### config.mk
export PLATFORM = asap7
export DESIGN_NAME = symbol_residue_tracker_flat
export DESIGN_NICKNAME = d
export VERILOG_FILES = /design/src/rtl/symres_pkg.sv /design/src/rtl/symbol_residue_tracker_if.sv /design/src/rtl/symres_cell.sv /design/src/rtl/symbol_residue_tracker.sv /design/src/flat_wrapper.sv
export SDC_FILE = /design/constraint.sdc
export NUM_CORES = 1
export LEC_CHECK = 0
export BUFFER_PORTS_ARGS = -buffer_cell BUFx2_ASAP7_75t_R
export CAP_MARGIN = 20
export CORE_ASPECT_RATIO = 1.4
export CORE_MARGIN = 1.2
export CORE_UTILIZATION = 45
export CORNER = TC
export DETAILED_ROUTE_END_ITERATION = 10
export PLACE_DENSITY = 0.66
export SYNTH_ARGS = -nofsm -noshare
export SYNTH_HDL_FRONTEND = slang
export SYNTH_SLANG_ARGS = --single-unit
### constraint.sdc
# times in ps, capacitances in fF
create_clock -name clk -period 410 [get_ports clk]
set_input_delay 20.5 -clock clk [delete_from_list [all_inputs] [get_ports clk]]
set_output_delay 20.5 -clock clk [all_outputs]
set_load 2 [all_outputs]
### src/rtl/symres_pkg.sv
// Shared types and helpers for the symbol residue tracker: FSM state encoding
// and the residue-width calculation.
package symres_pkg;

    typedef enum logic [1:0] {
        IDLE = 2'b00,
        RUN  = 2'b01,
        HOLD = 2'b10
    } state_t;

    // Bits needed to hold 0..v-1, never less than one.
    function automatic int clog2(input int v);
        int r;
        r = 0;
        while ((1 << r) < v) r++;
        return (r < 1) ? 1 : r;
    endfunction

endpackage

### src/rtl/symbol_residue_tracker_if.sv
// Symbol input handshake, live residue view and frame-report handshake of the
// symbol residue tracker, bundled as one interface.
interface symbol_residue_tracker_if #(
    parameter int SYM_W = 1,
    parameter int MOD   = 2,
    parameter int LEN_W = 16
);
    import symres_pkg::*;

    localparam int NSYM = 1 << SYM_W;
    localparam int RW   = clog2(MOD);

    logic                 clear;
    logic                 in_valid;
    logic                 in_ready;
    logic [SYM_W-1:0]     in_sym;
    logic                 in_last;
    logic [NSYM*RW-1:0]   res_flat;
    logic [NSYM-1:0]      mod_zero;
    logic                 rpt_valid;
    logic                 rpt_ready;
    logic [NSYM-1:0]      rpt_zero;
    logic [NSYM*RW-1:0]   rpt_res;
    logic [LEN_W-1:0]     rpt_len;
    logic                 rpt_sat;

    modport master (
        output clear, in_valid, in_sym, in_last, rpt_ready,
        input  in_ready, res_flat, mod_zero,
        input  rpt_valid, rpt_zero, rpt_res, rpt_len, rpt_sat
    );

    modport slave (
        input  clear, in_valid, in_sym, in_last, rpt_ready,
        output in_ready, res_flat, mod_zero,
        output rpt_valid, rpt_zero, rpt_res, rpt_len, rpt_sat
    );

endinterface

### src/rtl/symres_cell.sv
// One modulo-MOD occurrence counter. Exposes both the held residue and the
// value it will take on an increment, so a frame snapshot can include the
// symbol being counted on the same edge.
module symres_cell
    import symres_pkg::*;
#(
    parameter int MOD = 2,
    localparam int RW = clog2(MOD)
) (
    input  logic          clk,
    input  logic          rst_n,
    input  logic          inc,
    input  logic          clr,
    output logic [RW-1:0] res,
    output logic [RW-1:0] res_nxt,
    output logic          is_zero,
    output logic          nxt_zero
);

    localparam logic [RW-1:0] TOP = RW'(MOD - 1);

    always_comb begin
        res_nxt = res;
        if (inc) res_nxt = (res == TOP) ? '0 : res + RW'(1);
    end

    assign is_zero  = (res == '0);
    assign nxt_zero = (res_nxt == '0);

    // NOTE: async reset in the sensitivity list, non-blocking updates only, so
    // every flop in the block samples pre-edge values.
    always_ff @(posedge clk or negedge rst_n) begin
        if (!rst_n)   res <= '0;
        else if (clr) res <= '0;
        else          res <= res_nxt;
    end

endmodule

### src/rtl/symbol_residue_tracker.sv
// Serial symbol monitor: per-symbol occurrence count modulo MOD, frame length,
// and a held per-frame report with valid/ready handshake.
module symbol_residue_tracker
    import symres_pkg::*;
#(
    parameter int SYM_W = 1,
    parameter int MOD   = 2,
    parameter int LEN_W = 16
) (
    input  logic                     clk,
    input  logic                     rst_n,
    symbol_residue_tracker_if.slave  bus
);

    localparam int NSYM = 1 << SYM_W;
    localparam int RW   = clog2(MOD);
    localparam logic [LEN_W-1:0] LEN_MAX = '1;

    state_t               state;
    logic [LEN_W-1:0]     len;
    logic                 sat;
    logic                 accept;
    logic                 frame_end;
    logic                 len_full;
    logic [LEN_W-1:0]     len_nxt;
    logic [NSYM*RW-1:0]   res_cur;
    logic [NSYM*RW-1:0]   res_nxt;
    logic [NSYM-1:0]      zero_cur;
    logic [NSYM-1:0]      zero_nxt;
    logic                 rpt_valid_q;
    logic [NSYM-1:0]      rpt_zero_q;
    logic [NSYM*RW-1:0]   rpt_res_q;
    logic [LEN_W-1:0]     rpt_len_q;
    logic                 rpt_sat_q;

    assign bus.in_ready = (state != HOLD) & ~bus.clear;
    assign accept       = bus.in_valid & bus.in_ready;
    assign frame_end    = accept & bus.in_last;

    // An increment attempted while already all-ones marks the frame saturated.
    assign len_full = (len == LEN_MAX);
    assign len_nxt  = len_full ? len : len + LEN_W'(1);

    for (genvar i = 0; i < NSYM; i++) begin : g_cell
        symres_cell #(.MOD(MOD)) u_cell (
            .clk      (clk),
            .rst_n    (rst_n),
            .inc      (accept && (bus.in_sym == SYM_W'(i))),
            .clr      (bus.clear | frame_end),
            .res      (res_cur[i*RW +: RW]),
            .res_nxt  (res_nxt[i*RW +: RW]),
            .is_zero  (zero_cur[i]),
            .nxt_zero (zero_nxt[i])
        );
    end

    always_ff @(posedge clk or negedge rst_n) begin
        if (!rst_n) begin
            state       <= IDLE;
            len         <= '0;
            sat         <= 1'b0;
            rpt_valid_q <= 1'b0;
            rpt_zero_q  <= '0;
            rpt_res_q   <= '0;
            rpt_len_q   <= '0;
            rpt_sat_q   <= 1'b0;
        end else begin
            case (state)
                IDLE, RUN: begin
                    if (bus.clear) begin
                        state <= IDLE;
                        len   <= '0;
                        sat   <= 1'b0;
                    end else if (frame_end) begin
                        rpt_res_q   <= res_nxt;
                        rpt_zero_q  <= zero_nxt;
                        rpt_len_q   <= len_nxt;
                        rpt_sat_q   <= sat | len_full;
                        rpt_valid_q <= 1'b1;
                        len         <= '0;
                        sat         <= 1'b0;
                        state       <= HOLD;
                    end else if (accept) begin
                        len   <= len_nxt;
                        sat   <= sat | len_full;
                        state <= RUN;
                    end
                end
                HOLD: begin
                    // Live state is cleared by clear; the pending report is not.
                    if (bus.clear) begin
                        len <= '0;
                        sat <= 1'b0;
                    end
                    if (bus.rpt_ready) begin
                        rpt_valid_q <= 1'b0;
                        state       <= IDLE;
                    end
                end
                default: state <= IDLE;
            endcase
        end
    end

    assign bus.res_flat  = res_cur;
    assign bus.mod_zero  = zero_cur;
    assign bus.rpt_valid = rpt_valid_q;
    assign bus.rpt_zero  = rpt_zero_q;
    assign bus.rpt_res   = rpt_res_q;
    assign bus.rpt_len   = rpt_len_q;
    assign bus.rpt_sat   = rpt_sat_q;

endmodule

### src/flat_wrapper.sv
// flat-port wrapper written by rule: the top's interface ports become plain ports
module symbol_residue_tracker_flat import symres_pkg::*;
#(
    parameter int SYM_W = 1,
    parameter int MOD   = 2,
    parameter int LEN_W = 16
)
  (clk, rst_n, bus_clear, bus_in_valid, bus_in_sym, bus_in_last, bus_rpt_ready, bus_in_ready, bus_res_flat, bus_mod_zero, bus_rpt_valid, bus_rpt_zero, bus_rpt_res, bus_rpt_len, bus_rpt_sat);
  symbol_residue_tracker_if #(.SYM_W(SYM_W), .MOD(MOD), .LEN_W(LEN_W)) bus_i ();
  input  logic clk;
  input  logic rst_n;
  input wire logic [$bits(bus_i.clear)-1:0] bus_clear;
  input wire logic [$bits(bus_i.in_valid)-1:0] bus_in_valid;
  input wire logic [$bits(bus_i.in_sym)-1:0] bus_in_sym;
  input wire logic [$bits(bus_i.in_last)-1:0] bus_in_last;
  input wire logic [$bits(bus_i.rpt_ready)-1:0] bus_rpt_ready;
  output wire logic [$bits(bus_i.in_ready)-1:0] bus_in_ready;
  output wire logic [$bits(bus_i.res_flat)-1:0] bus_res_flat;
  output wire logic [$bits(bus_i.mod_zero)-1:0] bus_mod_zero;
  output wire logic [$bits(bus_i.rpt_valid)-1:0] bus_rpt_valid;
  output wire logic [$bits(bus_i.rpt_zero)-1:0] bus_rpt_zero;
  output wire logic [$bits(bus_i.rpt_res)-1:0] bus_rpt_res;
  output wire logic [$bits(bus_i.rpt_len)-1:0] bus_rpt_len;
  output wire logic [$bits(bus_i.rpt_sat)-1:0] bus_rpt_sat;
  assign bus_i.clear = bus_clear;
  assign bus_i.in_valid = bus_in_valid;
  assign bus_i.in_sym = bus_in_sym;
  assign bus_i.in_last = bus_in_last;
  assign bus_i.rpt_ready = bus_rpt_ready;
  assign bus_in_ready = bus_i.in_ready;
  assign bus_res_flat = bus_i.res_flat;
  assign bus_mod_zero = bus_i.mod_zero;
  assign bus_rpt_valid = bus_i.rpt_valid;
  assign bus_rpt_zero = bus_i.rpt_zero;
  assign bus_rpt_res = bus_i.rpt_res;
  assign bus_rpt_len = bus_i.rpt_len;
  assign bus_rpt_sat = bus_i.rpt_sat;
  symbol_residue_tracker #(.SYM_W(SYM_W), .MOD(MOD), .LEN_W(LEN_W)) u_core (.clk(clk), .rst_n(rst_n), .bus(bus_i));
endmodule
== Word-level counts from Yosys, hierarchy flattened ==
Index checks and enable logic that the tools add are counted.

* Register bits: 43
* Input bits: 7
* Output and inout port bits: 27
* Logic and storage cells: 68

* Add/sub/neg operators: 3
* Eq/ne operators: 9
* Mux-type cells: 26
* Bitwise operators: 11
* Reductions and logical operators: 9

{| class="wikitable"
|+ Operators by type and width
! operator !! number
|-
| two-way mux 16 bit || 5
|-
| case mux 16 bit (2 select lines) || 1
|-
| adder 16 x 1 -> 16 bit, second input constant || 1
|-
| equality test 16 bit, second input constant || 1
|-
| two-way mux 1 bit || 13
|-
| two-way mux 2 bit || 4
|-
| inequality test 2 bit, second input constant || 4
|-
| inverter 1 bit || 6
|-
| AND reduction 3 bit || 2
|-
| inequality test 4 x 2 -> 1 bit, second input constant || 1
|-
| case mux 1 bit (2 select lines) || 2
|-
| case mux 2 bit (2 select lines) || 1
|-
| AND reduction 4 bit || 1
|-
| AND 1 bit || 3
|-
| adder 1 bit, second input constant || 2
|-
| equality test 2 x 1 -> 1 bit, second input constant || 1
|-
| equality test 2 bit, second input constant || 1
|-
| logical AND 1 bit || 2
|-
| logical NOT 2 bit || 1
|-
| inequality test 2 x 1 -> 1 bit, second input constant || 1
|-
| OR 1 bit || 2
|-
| AND reduction 2 bit || 1
|-
| nonzero test 2 bit || 1
|-
| OR reduction 2 bit || 1
|}

== Depth between registers and ports, before layout ==
Gate-level depths: netlist of run 1.

* Depth after elaboration: 7
* Mapped depth: 6
* Depth with buffers taken out: 4

== Modules after synthesis ==
A second synthesis of run 1 with hierarchy kept.

* Cell total of the unflattened synthesis: 248
* Area total of the unflattened synthesis: 34.219 um^2

{| class="wikitable"
|+ Modules (own cells, without submodules)
! module !! instances !! cells an instance !! area each (um^2) !! seq. area each (um^2)
|-
| symbol_residue_tracker || 1 || 236 || 32.703 || 15.542
|-
| symres_cell || 2 || 6 || 0.758 || 0.379
|}

== Worst setup path after synthesis of run 1 ==
Ideal clock, no wire load.

* Path kind: reg-to-reg
* Start point: register u_core.len[5]
* End point: register u_core.rpt_sat_q (netlist: u_core.bus.rpt_sat)
* Arrival: 270.9 ps
* Data required time: 384.2 ps
* Slack: 113.3 ps
* Stages on the path, launching flop included: 7
* Path buffers: 2
* Cells stage by stage: DFFASRHQNx1 -> OR4x1 -> BUFx6f -> OR4x2 -> BUFx6f -> OA211x2 -> AOI21x1

* Cells in the longest elaborated chain, start to end: 2

{| class="wikitable"
|+ RTL lines
! element !! RTL line !! source
|-
| from (decl) || symbol_residue_tracker.sv:20 || <nowiki>logic [LEN_W-1:0] len;</nowiki>
|-
| from (signal assigned) || symbol_residue_tracker.sv:84 || <nowiki>len <= len_nxt;</nowiki>
|-
| equality test 16 bit || symbol_residue_tracker.sv:41 || <nowiki>assign len_full = (len == LEN_MAX);</nowiki>
|-
| OR 1 bit || symbol_residue_tracker.sv:78 || <nowiki>rpt_sat_q <= sat | len_full;</nowiki>
|-
| to (signal assigned) || symbol_residue_tracker.sv:78 ||
|-
| to (decl) || symbol_residue_tracker.sv:34 || <nowiki>logic rpt_sat_q;</nowiki>
|}

No other way between the ends.
A chain may end at the register's enable or synchronous reset.

== Final worst setup path of run 1 ==
* Start point: register u_core.len[0]
* End point: register u_core.rpt_len_q[2] (netlist: u_core.bus.rpt_len[2])

* Cells in the longest elaborated chain, start to end: 2
* Elaborated cells between the ends (all ways): 3
* Those cells by class: 1 x add/sub; 1 x eq/ne; 1 x mux

{| class="wikitable"
|+ RTL lines
! element !! RTL line !! source
|-
| adder 16 x 1 -> 16 bit / equality test 16 bit (equally long branches) || symbol_residue_tracker.sv:42, symbol_residue_tracker.sv:41 ||
|-
| two-way mux 16 bit (*) || symbol_residue_tracker.sv:42 || <nowiki>assign len_nxt = len_full ? len : len + LEN_W'(1);</nowiki>
|-
| to (signal assigned) || symbol_residue_tracker.sv:77 || <nowiki>rpt_len_q <= len_nxt;</nowiki>
|-
| to (decl) || symbol_residue_tracker.sv:33 || <nowiki>logic [LEN_W-1:0] rpt_len_q;</nowiki>
|}

Mark *: on every way between the ends. The rest lies on a longest branch, timed or not.

==> results.yml, run 1 <==
run_status:
  outcome: "finished clean"
critical_path:
  end_kind: "flip-flop"
  r2r_cells: 4
  crit_fanout: 14
  crit_required_ps: 449
  slowest_delay_ps: 89
  worst_path_most_repeated_cell: "OR4x2"
  worst_ep_arrival_time_ps: 376
  cp-startpoint: "u_core.len[0]"
  critical_path_class: "flip-flop to flip-flop"
  reg2reg_from: "u_core.len[0]"
  crit_chain: "OR4x2 > OR4x2 > OA211x2 > AOI21x1"
  cp-start-kind: "flip-flop"
  slowest_stage: "DFFASRHQNx1"
global_routing:
  grt_max_degree: 44
  gr-usage-all-layers_pct: 6.67
  grt_pass1_vias: 2419
  grt_pass1_wl_um: 1160
  grt-ovfl-total: 0
clock_network:
  worst_skew_pair.late_latency_ps: 57
  clockBufferDepth: 2
  cts_tree: "built"
  numClockSinks: 43
  cts_resized: 0
  clk_pin_slew_ps: 43
  cts_inserted_buffers: 5
  cts_root_buf: "BUFx2"
  cts_htree_levels: 2
drt:
  dr.pass1.iters: 4
  wl_per_cell_um: 1.75
  detail-route-antenna-nets: 0
  first_iter_violations: 43
  drc: 0
  vias_per_cell: 6.52
  wl_um: 717
  dr_total_vias: 2674
power_and_ir_drop:
  p_clk_share_pct: 30.9
  peakVddDrop_v: 0.00174
  pwr-share-comb_pct: 24.6
  p_sw_share_pct: 34.2
  power_w: 0.000239
  cellInternalPower_w: 0.000157
  p_switching_w: 0.0000817
  sequentialPowerShare_pct: 44.5
  power_density_nw_per_um2: 5440
  p_leak_nw: 29.8
final_layout:
  final_nets: 338
  insertedDiodeCount: 0
  drive_above_1_share_pct: 30.7
  final_cell_mix: "INVx1, BUFx2, DFFASRHQNx1, TIEHIx1, AO21x1"
  area_growth_syn_to_layout_pct: 16.4
  fillCellCount: 482
  final_common_cell: "INVx1"
synthesis:
  ys_warn_count: 1
  avgSynthCellArea_um2: 0.143
  synthTopCellsByArea: "DFFASRHQNx1, INVx1, AO21x1, BUFx2, OA211x2"
  yosys.cell_types.count: 35
  syn_inst: 263
  synth-seq-cells: 43
  yosysTopAreaCellShare_pct: 43.2
  async_reset_ff_share_pct: 100
  yosysTopAreaCell: "DFFASRHQNx1"
  seq_area_frac_synth_pct: 43.2
  syn_area_um2: 37.7
  ys.flop_type: "DFFASRHQNx1"
floorplan:
  die-area_um2: 134
  start_util_pct: 46.7
  die_h_um: 13.2
  num_io_pins: 34
  dieWidth_um: 10.1
  num_rows: 39
  core_area_um2: 80.7
sta:
  fin_crit_sh_pct: 82.1
  slew_headroom_pct: 38.5
  final_hold_viol_count: 0
  final_max_slew_viol_count: 0
  tightest_slew_ps: 197
  finalClockSkew_ps: 7.00
  layout_min_cycle_time_ps: 337
  max_freq_mhz: 2970
  rsz0062_at_grt: "no"
  tns_ps: 0
  finalSetupViolations: 0
placed_design:
  dp_hpwl_um: 506
  gp_congestion: 0.530
  portBuffers: 33
flow_run:
  maxCapViolCount: 0
worst_hold_path:
  worstHoldPathType: "input port to flip-flop"
  hp-start: "bus_clear"
  min_path_cells: 3
worst max-delay path, delay by kind of cell (launching register included):
kind            cells  cell delay, ps
simple gates        2             161
compound gates      2              62
flops               1              89
metal layers:
| metal | GRT usage, % | vias up | wire [um] |
|---|---|---|---|
| M7 | 0 | - | 0 |
| M2 | 13.9 | 1519 | 254 |
| M4 | 1.91 | 22 | 54 |
| M3 | 14.0 | 126 | 380 |
| M6 | 0 | 0 | 0 |
| M5 | 2.65 | 0 | 27 |
| M1 | - | 1007 | - |
worst paths after layout:
| path | to | slack, ps |
|---|---|---|
| max | u_core.bus.rpt_len[2] | 73 |
| min | u_core.state[0] | 7 |
| max reg2reg | u_core.bus.rpt_len[2] | 73 |
| min reg2reg | u_core.sat | 54 |
| max in group asynchronous | u_core.bus.rpt_len[14] | 356 |
| min in group asynchronous | u_core.bus.rpt_len[15] | 10 |
layout make-up:
class | count | area [um^2] | area share [%]
tap | 78 | 2.27 | 5.18
sequential | 43 | 16.3 | 37.1
tie | 43 | 1.88 | 4.29
timing repair buffer | 41 | 3.03 | 6.91
inverter | 44 | 1.92 | 4.39
clock buffer | 7 | 0.744 | 1.69
clock inverter | 1 | 0.0729 | 0.166
multi-input combinational | 153 | 17.7 | 40.2
cells by family (layout without fill, tap and decap cells):
logic type	after synthesis	count (layout)	synth area share, %
AND/OR/NAND/NOR	64	64	16.2
AO/OA/AOI/OAI	81	81	27.2
flip-flops	43	43	43.2
XOR/XNOR	8	8	3.40
buffers and inverters	66	93	9.82
other	1	43	0.116
through the flow:
| step | area [um^2] | util [%] | cells | hold WS (ps) | worst slack, ps |
|---|---|---|---|---|---|
| 2_1_floorplan | 39.5 | - | 305 | -0.663 | 113 |
| 3_3_place_gp | 42.7 | 52.9 | 397 | 52.1 | 88.5 |
| 3_5_place_dp | 42.7 | 52.9 | 397 | 52.3 | 83.7 |
| 4_1_cts | 43.8 | 54.3 | 409 | 1.30 | 77.8 |
| 5_1_grt | 43.9 | 54.4 | 410 | 4.32 | 66.0 |
| 6_report | 43.9 | 54.4 | 410 | 7.15 | 73.2 |
registers in the layout (all words and copies together) (netlist names):
signal / count
u_core.bus.rpt_len: 16
u_core.len: 16
u_core.bus.rpt_res: 2
u_core.bus.rpt_zero: 2
u_core.g_cell.u_cell.res: 2
u_core.state: 2
u_core.bus.rpt_sat: 1
u_core.bus.rpt_valid: 1
u_core.sat: 1
power groups by stage:
| stage | registers [W] | clock network (W) | logic, W |
|---|---|---|---|
| after floorplan | 0.000108 | 0 | 0.0000413 |
| after global placement | 0.000109 | 0 | 0.0000579 |
| after detailed placement | 0.000110 | 0 | 0.0000583 |
| after CTS | 0.000106 | 0.0000741 | 0.0000591 |
| after global routing | 0.000107 | 0.0000784 | 0.0000624 |
| final | 0.000106 | 0.0000738 | 0.0000587 |
synth_stat cells, types with 2 or more instances:
library cell,n
AO32x1,4
OR4x1,8
INVx1,44
AND4x1,7
OA22x2,4
OAI21x1,4
AOI21x1,6
AND2x2,11
DFFASRHQNx1,43
BUFx6f,2
OA211x2,11
BUFx3,2
OR2x2,4
BUFx2,18
AOI211x1,2
NAND2x1,3
NOR2x1,7
OR3x1,14
OR4x2,2
AO31x2,2
AO22x2,3
OAI22x1,8
AND3x1,4
AO22x1,6
XNOR2x2,7
AO21x1,17
OA31x2,2
NOR3x1,3
OA21x2,5
AOI22x1,5
timing repair:
item	in CTS	in global routing
endpoints found under the setup margin	0	0
setup buffers	0	0
hold buffers	4	1
hold endpoints to repair	24	1
Power figures use the tool's default switching activity.
==> run 2: changes to the inputs <==
--- a/config.mk
+++ b/config.mk
@@ -12,7 +12,7 @@
 export CORE_UTILIZATION = 45
 export CORNER = TC
 export DETAILED_ROUTE_END_ITERATION = 10
-export PLACE_DENSITY = 0.66
+export PLACE_DENSITY = 0.68
 export SYNTH_ARGS = -nofsm -noshare
 export SYNTH_HDL_FRONTEND = slang
 export SYNTH_SLANG_ARGS = --single-unit
==> constraint.sdc (replaced) <==
# times in ps, capacitances in fF
create_clock -name clk -period 300 [get_ports clk]
set_input_delay 15 -clock clk [delete_from_list [all_inputs] [get_ports clk]]
set_output_delay 15 -clock clk [all_outputs]
set_load 2 [all_outputs]
==> run 2 against run 1 <==
The run now ends with hold timing unresolved. Global-route usage is 0.39 points higher. Worst setup slack worse by 60 ps. Via count rose by 1.8%. Clock-buffer cell count down 1. Utilization up 1.7 points. Non-clock buffer count increased by 15. Critical path type unchanged. Critical endpoint is now u_core.bus.rpt_len[3]. Largest power group unchanged. Highest routed layer unchanged.
==> results.yml, run 2 (synthesis results as in run 1) <==
power_and_ir_drop:
  p_sw_share_pct: 35.7
  p_switching_w: 0.000115
  p_clk_share_pct: 29.3
  p_leak_nw: 33.0
  peakVddDrop_v: 0.00200
  cellInternalPower_w: 0.000206
  sequentialPowerShare_pct: 45.1
  pwr-share-comb_pct: 25.6
  power_density_nw_per_um2: 7100
  power_w: 0.000321
placed_design:
  portBuffers: 33
  dp_hpwl_um: 550
  gp_congestion: 0.529
  dpl_worst_slack_ps: 17.2
critical_path:
  end_kind: "flip-flop"
  critical-path-top-delay-family: "simple AND/OR/NAND/NOR gates"
  cp-start-kind: "flip-flop"
  r2r_cells: 4
  slowest_delay_ps: 80
  slowest_stage: "DFFASRHQNx1"
  crit_cells: 4
  crit_fanout: 14
  worst_ep_arrival_time_ps: 326
  crit_buf_inv: 0
  crit_chain: "OR4x1 > OR4x2 > OA211x2 > AOI21x1"
  critical_path_class: "flip-flop to flip-flop"
  crit_required_ps: 340
run_status:
  outcome: "finished with violations"
  violations: "hold timing"
flow_run:
  maxCapViolCount: 0
final_layout:
  final_nets: 353
  fillCellCount: 446
  area_growth_syn_to_layout_pct: 20.0
  utilization_pct: 56.0
  drive_above_1_share_pct: 33.7
  insertedDiodeCount: 0
  final_cell_mix: "INVx1, BUFx2, DFFASRHQNx1, TIEHIx1, AO21x1"
  multiInputGateArea_um2: 17.7
  ff_latch_area_um2: 16.3
sta:
  fin_crit_sh_pct: 95.5
  tightest_slew_ps: 194
  slew_headroom_pct: 39.3
  finalSetupViolations: 0
  hold_ws_ps: -0.723
  finalClockSkew_ps: 6.29
  max_freq_mhz: 3490
  final_max_slew_viol_count: 0
  rsz0062_at_grt: "no"
  layout_min_cycle_time_ps: 286
  worst_slack_ps: 13.6
  tns_ps: 0
  final_hold_viol_count: 1
clock_network:
  worst_skew_pair.late_latency_ps: 58
  clk_pin_slew_ps: 42
  cts_root_buf: "BUFx2"
  cts_resized: 0
  cts_inserted_buffers: 5
  cts_tree: "built"
  cts_htree_levels: 2
  clockBufferDepth: 2
  numClockSinks: 43
floorplan:
  core_area_um2: 80.7
  num_rows: 39
  die_h_um: 13.2
  dieWidth_um: 10.1
  num_io_pins: 34
  start_util_pct: 46.7
  die-area_um2: 134
drt:
  dr.pass1.iters: 3
  dr_total_vias: 2721
  vias_per_cell: 6.40
  detail-route-antenna-nets: 0
  drc: 0
  wl_per_cell_um: 1.76
  first_iter_violations: 67
  wl_um: 747
global_routing:
  grt_pass1_wl_um: 1220
  grt-ovfl-total: 0
  grt_max_degree: 44
  grt_pass1_vias: 2578
  gr-usage-all-layers_pct: 7.06
worst_hold_path:
  worstHoldPathType: "input port to async pin"
==> run 2: cell count changes in the layout (fill, tap and decap cells not counted), sizes merged <==
cell	previous run	this run
BUF	48	62
INV	45	46
==> run 2: routing by layer <==
metal	share of wire, %	routed length (um)	global-route usage [%]	up-vias
M1	-	-	-	1037
M2	33	250	14.0	1533
M3	56	416	15.8	126
M4	7.6	57	1.88	25
M5	2.9	22	2.28	0
M6	0	0	0	0
M7	0	0	0	-
==> run 2: final timing paths <==
check                          startpoint                     endpoint  slack (ps)
max in group asynchronous           rst_n               u_core.len[14]         254
max reg2reg                u_core.len[13]        u_core.bus.rpt_len[3]          14
min reg2reg                    u_core.sat                   u_core.sat          54
min                                 rst_n        u_core.bus.rpt_len[3]        -0.7
max                        u_core.len[13]        u_core.bus.rpt_len[3]          14
min in group clk              bus_in_last  u_core.g_cell[1].u_cell.res           5
==> run 2: worst reg2reg max path, stage by stage, from the launching register on <==
cell         delay, ps
DFFASRHQNx1         80
OR4x1               52
OR4x2               74
OA211x2             50
AOI21x1             13
==> run 2: timing repair <==
item,in CTS,in global routing
setup buffers,0,0
hold buffers,6,0
hold endpoints to repair,49,0
==> run 2: layout make-up <==
cell class / count / area share, %
clock buffer: 6 / 1.26
clock inverter: 2 / 0.387
tie: 43 / 4.16
timing repair buffer: 56 / 9.83
sequential: 43 / 36.0
inverter: 44 / 4.26
multi-input combinational: 153 / 39.0
tap: 78 / 5.03
==> run 2: power groups by stage <==
stage / Combinational [W] / Sequential, W / Clock [W]
global placement: 0.0000808 / 0.000149 / 0
floorplan: 0.0000565 / 0.000148 / 0
finish: 0.0000822 / 0.000145 / 0.0000940
global route: 0.0000873 / 0.000146 / 0.000102
detailed placement: 0.0000818 / 0.000149 / 0
CTS: 0.0000833 / 0.000145 / 0.0000962
==> run 2: per-stage QoR <==
step           cells  area [um^2]  hold slack (ps)
6_report         425         45.2           -0.723
5_1_grt          425         45.2             3.42
4_1_cts          425         45.2             3.50
3_5_place_dp     411         44.0             47.0
3_3_place_gp     411         44.0             46.4
2_1_floorplan    305         39.5            -6.16
==> run 3: changes to the inputs <==
--- a/config.mk
+++ b/config.mk
@@ -7,12 +7,14 @@
 export LEC_CHECK = 0
 export BUFFER_PORTS_ARGS = -buffer_cell BUFx2_ASAP7_75t_R
 export CAP_MARGIN = 20
-export CORE_ASPECT_RATIO = 1.4
+export CORE_ASPECT_RATIO = 0.7
 export CORE_MARGIN = 1.2
 export CORE_UTILIZATION = 45
 export CORNER = TC
 export DETAILED_ROUTE_END_ITERATION = 10
-export PLACE_DENSITY = 0.68
+export PLACE_DENSITY = 0.69
 export SYNTH_ARGS = -nofsm -noshare
 export SYNTH_HDL_FRONTEND = slang
+export SYNTH_HIERARCHICAL = 1
+export SYNTH_MINIMUM_KEEP_SIZE = 0
 export SYNTH_SLANG_ARGS = --single-unit
==> run 3 against run 2 <==
The flow now finishes without violations. Critical path depth up 1. Die area down 7.3%. Global-route usage down 0.88 points. Power down 4.5%. Worst setup slack worse by 7.1 ps.
==> results.yml, run 3 <==
drt:
  detail-route-antenna-nets: 0
  m3WireLength_um: 286
  dr_total_vias: 2423
  route.m4.wl_um: 55
  drc: 0
  dr.pass1.iters: 2
  drt-m2-wl_um: 266
  wl_per_cell_um: 1.58
  wl_um: 622
  first_iter_violations: 49
  vias_per_cell: 6.17
synthesis:
  synth-seq-cells: 43
  yosys-top-cells-count: "INVx1, DFFASRHQNx1, AO21x1"
  yosys.cell_types.count: 29
  yosysTopAreaCell: "DFFASRHQNx1"
  syn_area_um2: 34.2
  ys_warn_count: 35
  synthMostInstantiatedCell: "INVx1"
  synth_compound_area_share_pct: 22.3
  synthXorXnorAreaFrac_pct: 4.22
  synth_fa_ha_area_share_pct: 0
  synthTopCellsByArea: "DFFASRHQNx1, AO21x1, INVx1, OA21x2, XNOR2x2"
  avgSynthCellArea_um2: 0.138
  ys.flop_type: "DFFASRHQNx1"
  syn_inst: 248
  yosysTopAreaCellShare_pct: 47.6
  async_reset_ff_share_pct: 100
  synth_comb_area_leader: "compound AO/OA/AOI/OAI gates"
  seq_area_frac_synth_pct: 47.6
  yosys.area_share.simple_pct: 15.7
sta:
  layout_min_cycle_time_ps: 294
  rsz0062_at_grt: "no"
  max_freq_mhz: 3410
  fin_crit_sh_pct: 97.8
  finalClockSkew_ps: 4.89
  slew_headroom_pct: 37.9
  final_hold_viol_count: 0
  tightest_slew_ps: 199
  final_max_slew_viol_count: 0
  finalSetupViolations: 0
  tns_ps: 0
worst_hold_path:
  worstHoldPathType: "input port to async pin"
placed_design:
  portBuffers: 33
  placed_area_um2: 40.6
  dp_hpwl_um: 459
  gp_congestion: 0.553
clock_network:
  clk_pin_slew_ps: 37
  worst_skew_pair.late_latency_ps: 54
  cts_tree: "built"
  cts_inserted_buffers: 5
  numClockSinks: 43
  cts_root_buf: "BUFx2"
  clockBufferDepth: 2
  cts_htree_levels: 2
power_and_ir_drop:
  cellInternalPower_w: 0.000205
  p_leak_nw: 32.3
  p_clk_share_pct: 31.0
  p_sw_share_pct: 33.2
  sequentialPowerShare_pct: 44.5
  peakVddDrop_v: 0.00304
  pwr-share-comb_pct: 24.5
  power_density_nw_per_um2: 7320
  p_switching_w: 0.000102
floorplan:
  num_rows: 26
  start_util_pct: 47.0
  core_area_um2: 72.8
  num_io_pins: 34
  die-area_um2: 124
  die_h_um: 9.70
  dieWidth_um: 12.8
critical_path:
  r2r_cells: 5
  critical-path-top-delay-family: "simple AND/OR/NAND/NOR gates"
  crit_fanout: 6
  r2r_slack_ps: 6
  crit_buf_inv: 0
  worst_ep_arrival_time_ps: 331
  crit_chain: "OR5x1 > OR3x2 > OR3x1 > XNOR2x2 > AO21x1"
  crit_required_ps: 338
  slowest_delay_ps: 69
  reg2reg_from: "u_core/len[3]"
  critical_path_class: "flip-flop to flip-flop"
  cp-start-kind: "flip-flop"
  end_kind: "flip-flop"
  r2r-end: "u_core/bus.rpt_len[9]"
  slowest_stage: "DFFASRHQNx1"
final_layout:
  final_area_um2: 41.9
  final_common_cell: "INVx1"
  insertedDiodeCount: 0
  final_cell_mix: "INVx1, BUFx2, DFFASRHQNx1, TIEHIx1, AO21x1"
  drive_above_1_share_pct: 31.4
  area_growth_syn_to_layout_pct: 22.5
  fillCellCount: 408
  final_nets: 347
flow_run:
  maxCapViolCount: 0
global_routing:
  gr-usage-all-layers_pct: 6.18
  grt_max_degree: 44
  grt_pass1_wl_um: 1020
  grt_pass1_vias: 2212
  grt-ovfl-total: 0
run_status:
  outcome: "finished clean"
[run 3: cell count changes in the layout (fill, tap and decap cells not counted), moves of 5 or more]
cell,before,now
OAI22x1,8,1
AND2x2,11,6
OA21x2,5,11
AND3x1,4,10
OA211x2,11,4
AO21x1,17,28
AND4x1,7,0
OR3x1,14,7
INVx1,44,51
[run 3: worst reg2reg max path, stage delays in order, from the launching register on]
cell,delay (ps)
DFFASRHQNx1,69
OR5x1,62
OR3x2,50
OR3x1,45
XNOR2x2,34
AO21x1,18
[run 3: kinds of logic (layout without fill, tap and decap cells)]
logic type,count (synthesis),count (layout)
AOI/OAI and AO/OA,71,71
buffers and inverters,64,117
and+or+nand+nor,58,58
DFF,43,43
xor gates and xnor gates,9,9
other,3,43
[run 3: power groups by stage]
stage / Clock [W] / Sequential [W] / Combinational (W)
final: 0.0000951 / 0.000137 / 0.0000751
after global placement: 0 / 0.000141 / 0.0000738
after global routing: 0.000101 / 0.000137 / 0.0000800
after floorplan: 0 / 0.000140 / 0.0000507
after detailed placement: 0 / 0.000141 / 0.0000745
after CTS: 0.0000966 / 0.000137 / 0.0000757
[run 3: repair_timing]
action,4_1_cts,5_1_grt
resized for setup,0,1
setup buffers,0,1
hold endpoints to repair,48,1
hold buffers,5,1
setup endpoints to repair,0,15
[run 3: per-layer routing]
| metal | up-vias | track usage (%) | share of wire [%] |
|---|---|---|---|
| M1 | 953 | - | - |
| M2 | 1339 | 15.2 | 43 |
| M3 | 113 | 11.4 | 46 |
| M4 | 18 | 2.26 | 8.8 |
| M5 | 0 | 1.34 | 2.3 |
| M6 | 0 | 0 | 0 |
| M7 | - | 0 | 0 |
[run 3: area by class of cell]
class / instances / area, um^2 / area share (%)
tie: 43 / 1.88 / 4.49
clock buffer: 8 / 0.787 / 1.88
tap: 52 / 1.52 / 3.62
inverter: 51 / 2.23 / 5.32
timing repair buffer: 58 / 4.68 / 11.2
sequential: 43 / 16.3 / 38.9
multi-input combinational: 138 / 14.5 / 34.6
[run 3: worst max-delay path by stage]
stage / cells past startpoint / endpoint / slack (ps) / start
floorplan: 6 / u_core/bus.rpt_len[15] / -7 / u_core/len[3]
global placement: 5 / u_core/len[9] / 9 / u_core/len[2]
detailed placement: 5 / u_core/bus.rpt_len[9] / 5 / u_core/len[2]
CTS: 5 / u_core/bus.rpt_len[14] / 1 / u_core/len[2]
global route: 6 / u_core/bus.rpt_len[13] / 1 / u_core/len[4]
finish: 5 / u_core/bus.rpt_len[9] / 6 / u_core/len[3]
[run 3: stage by stage]
stage               hold WS [ps]  worst slack [ps]  instances  util (%)  power (W)
floorplan                  -6.16             -7.08        288         -   0.000191
global placement            49.5              8.57        378      55.7   0.000214
detailed placement          50.0              4.81        378      55.7   0.000215
CTS                        0.215              1.06        391      57.3   0.000309
global route                6.72              1.37        393      57.6   0.000319
finish                      6.26              6.48        393      57.6   0.000307
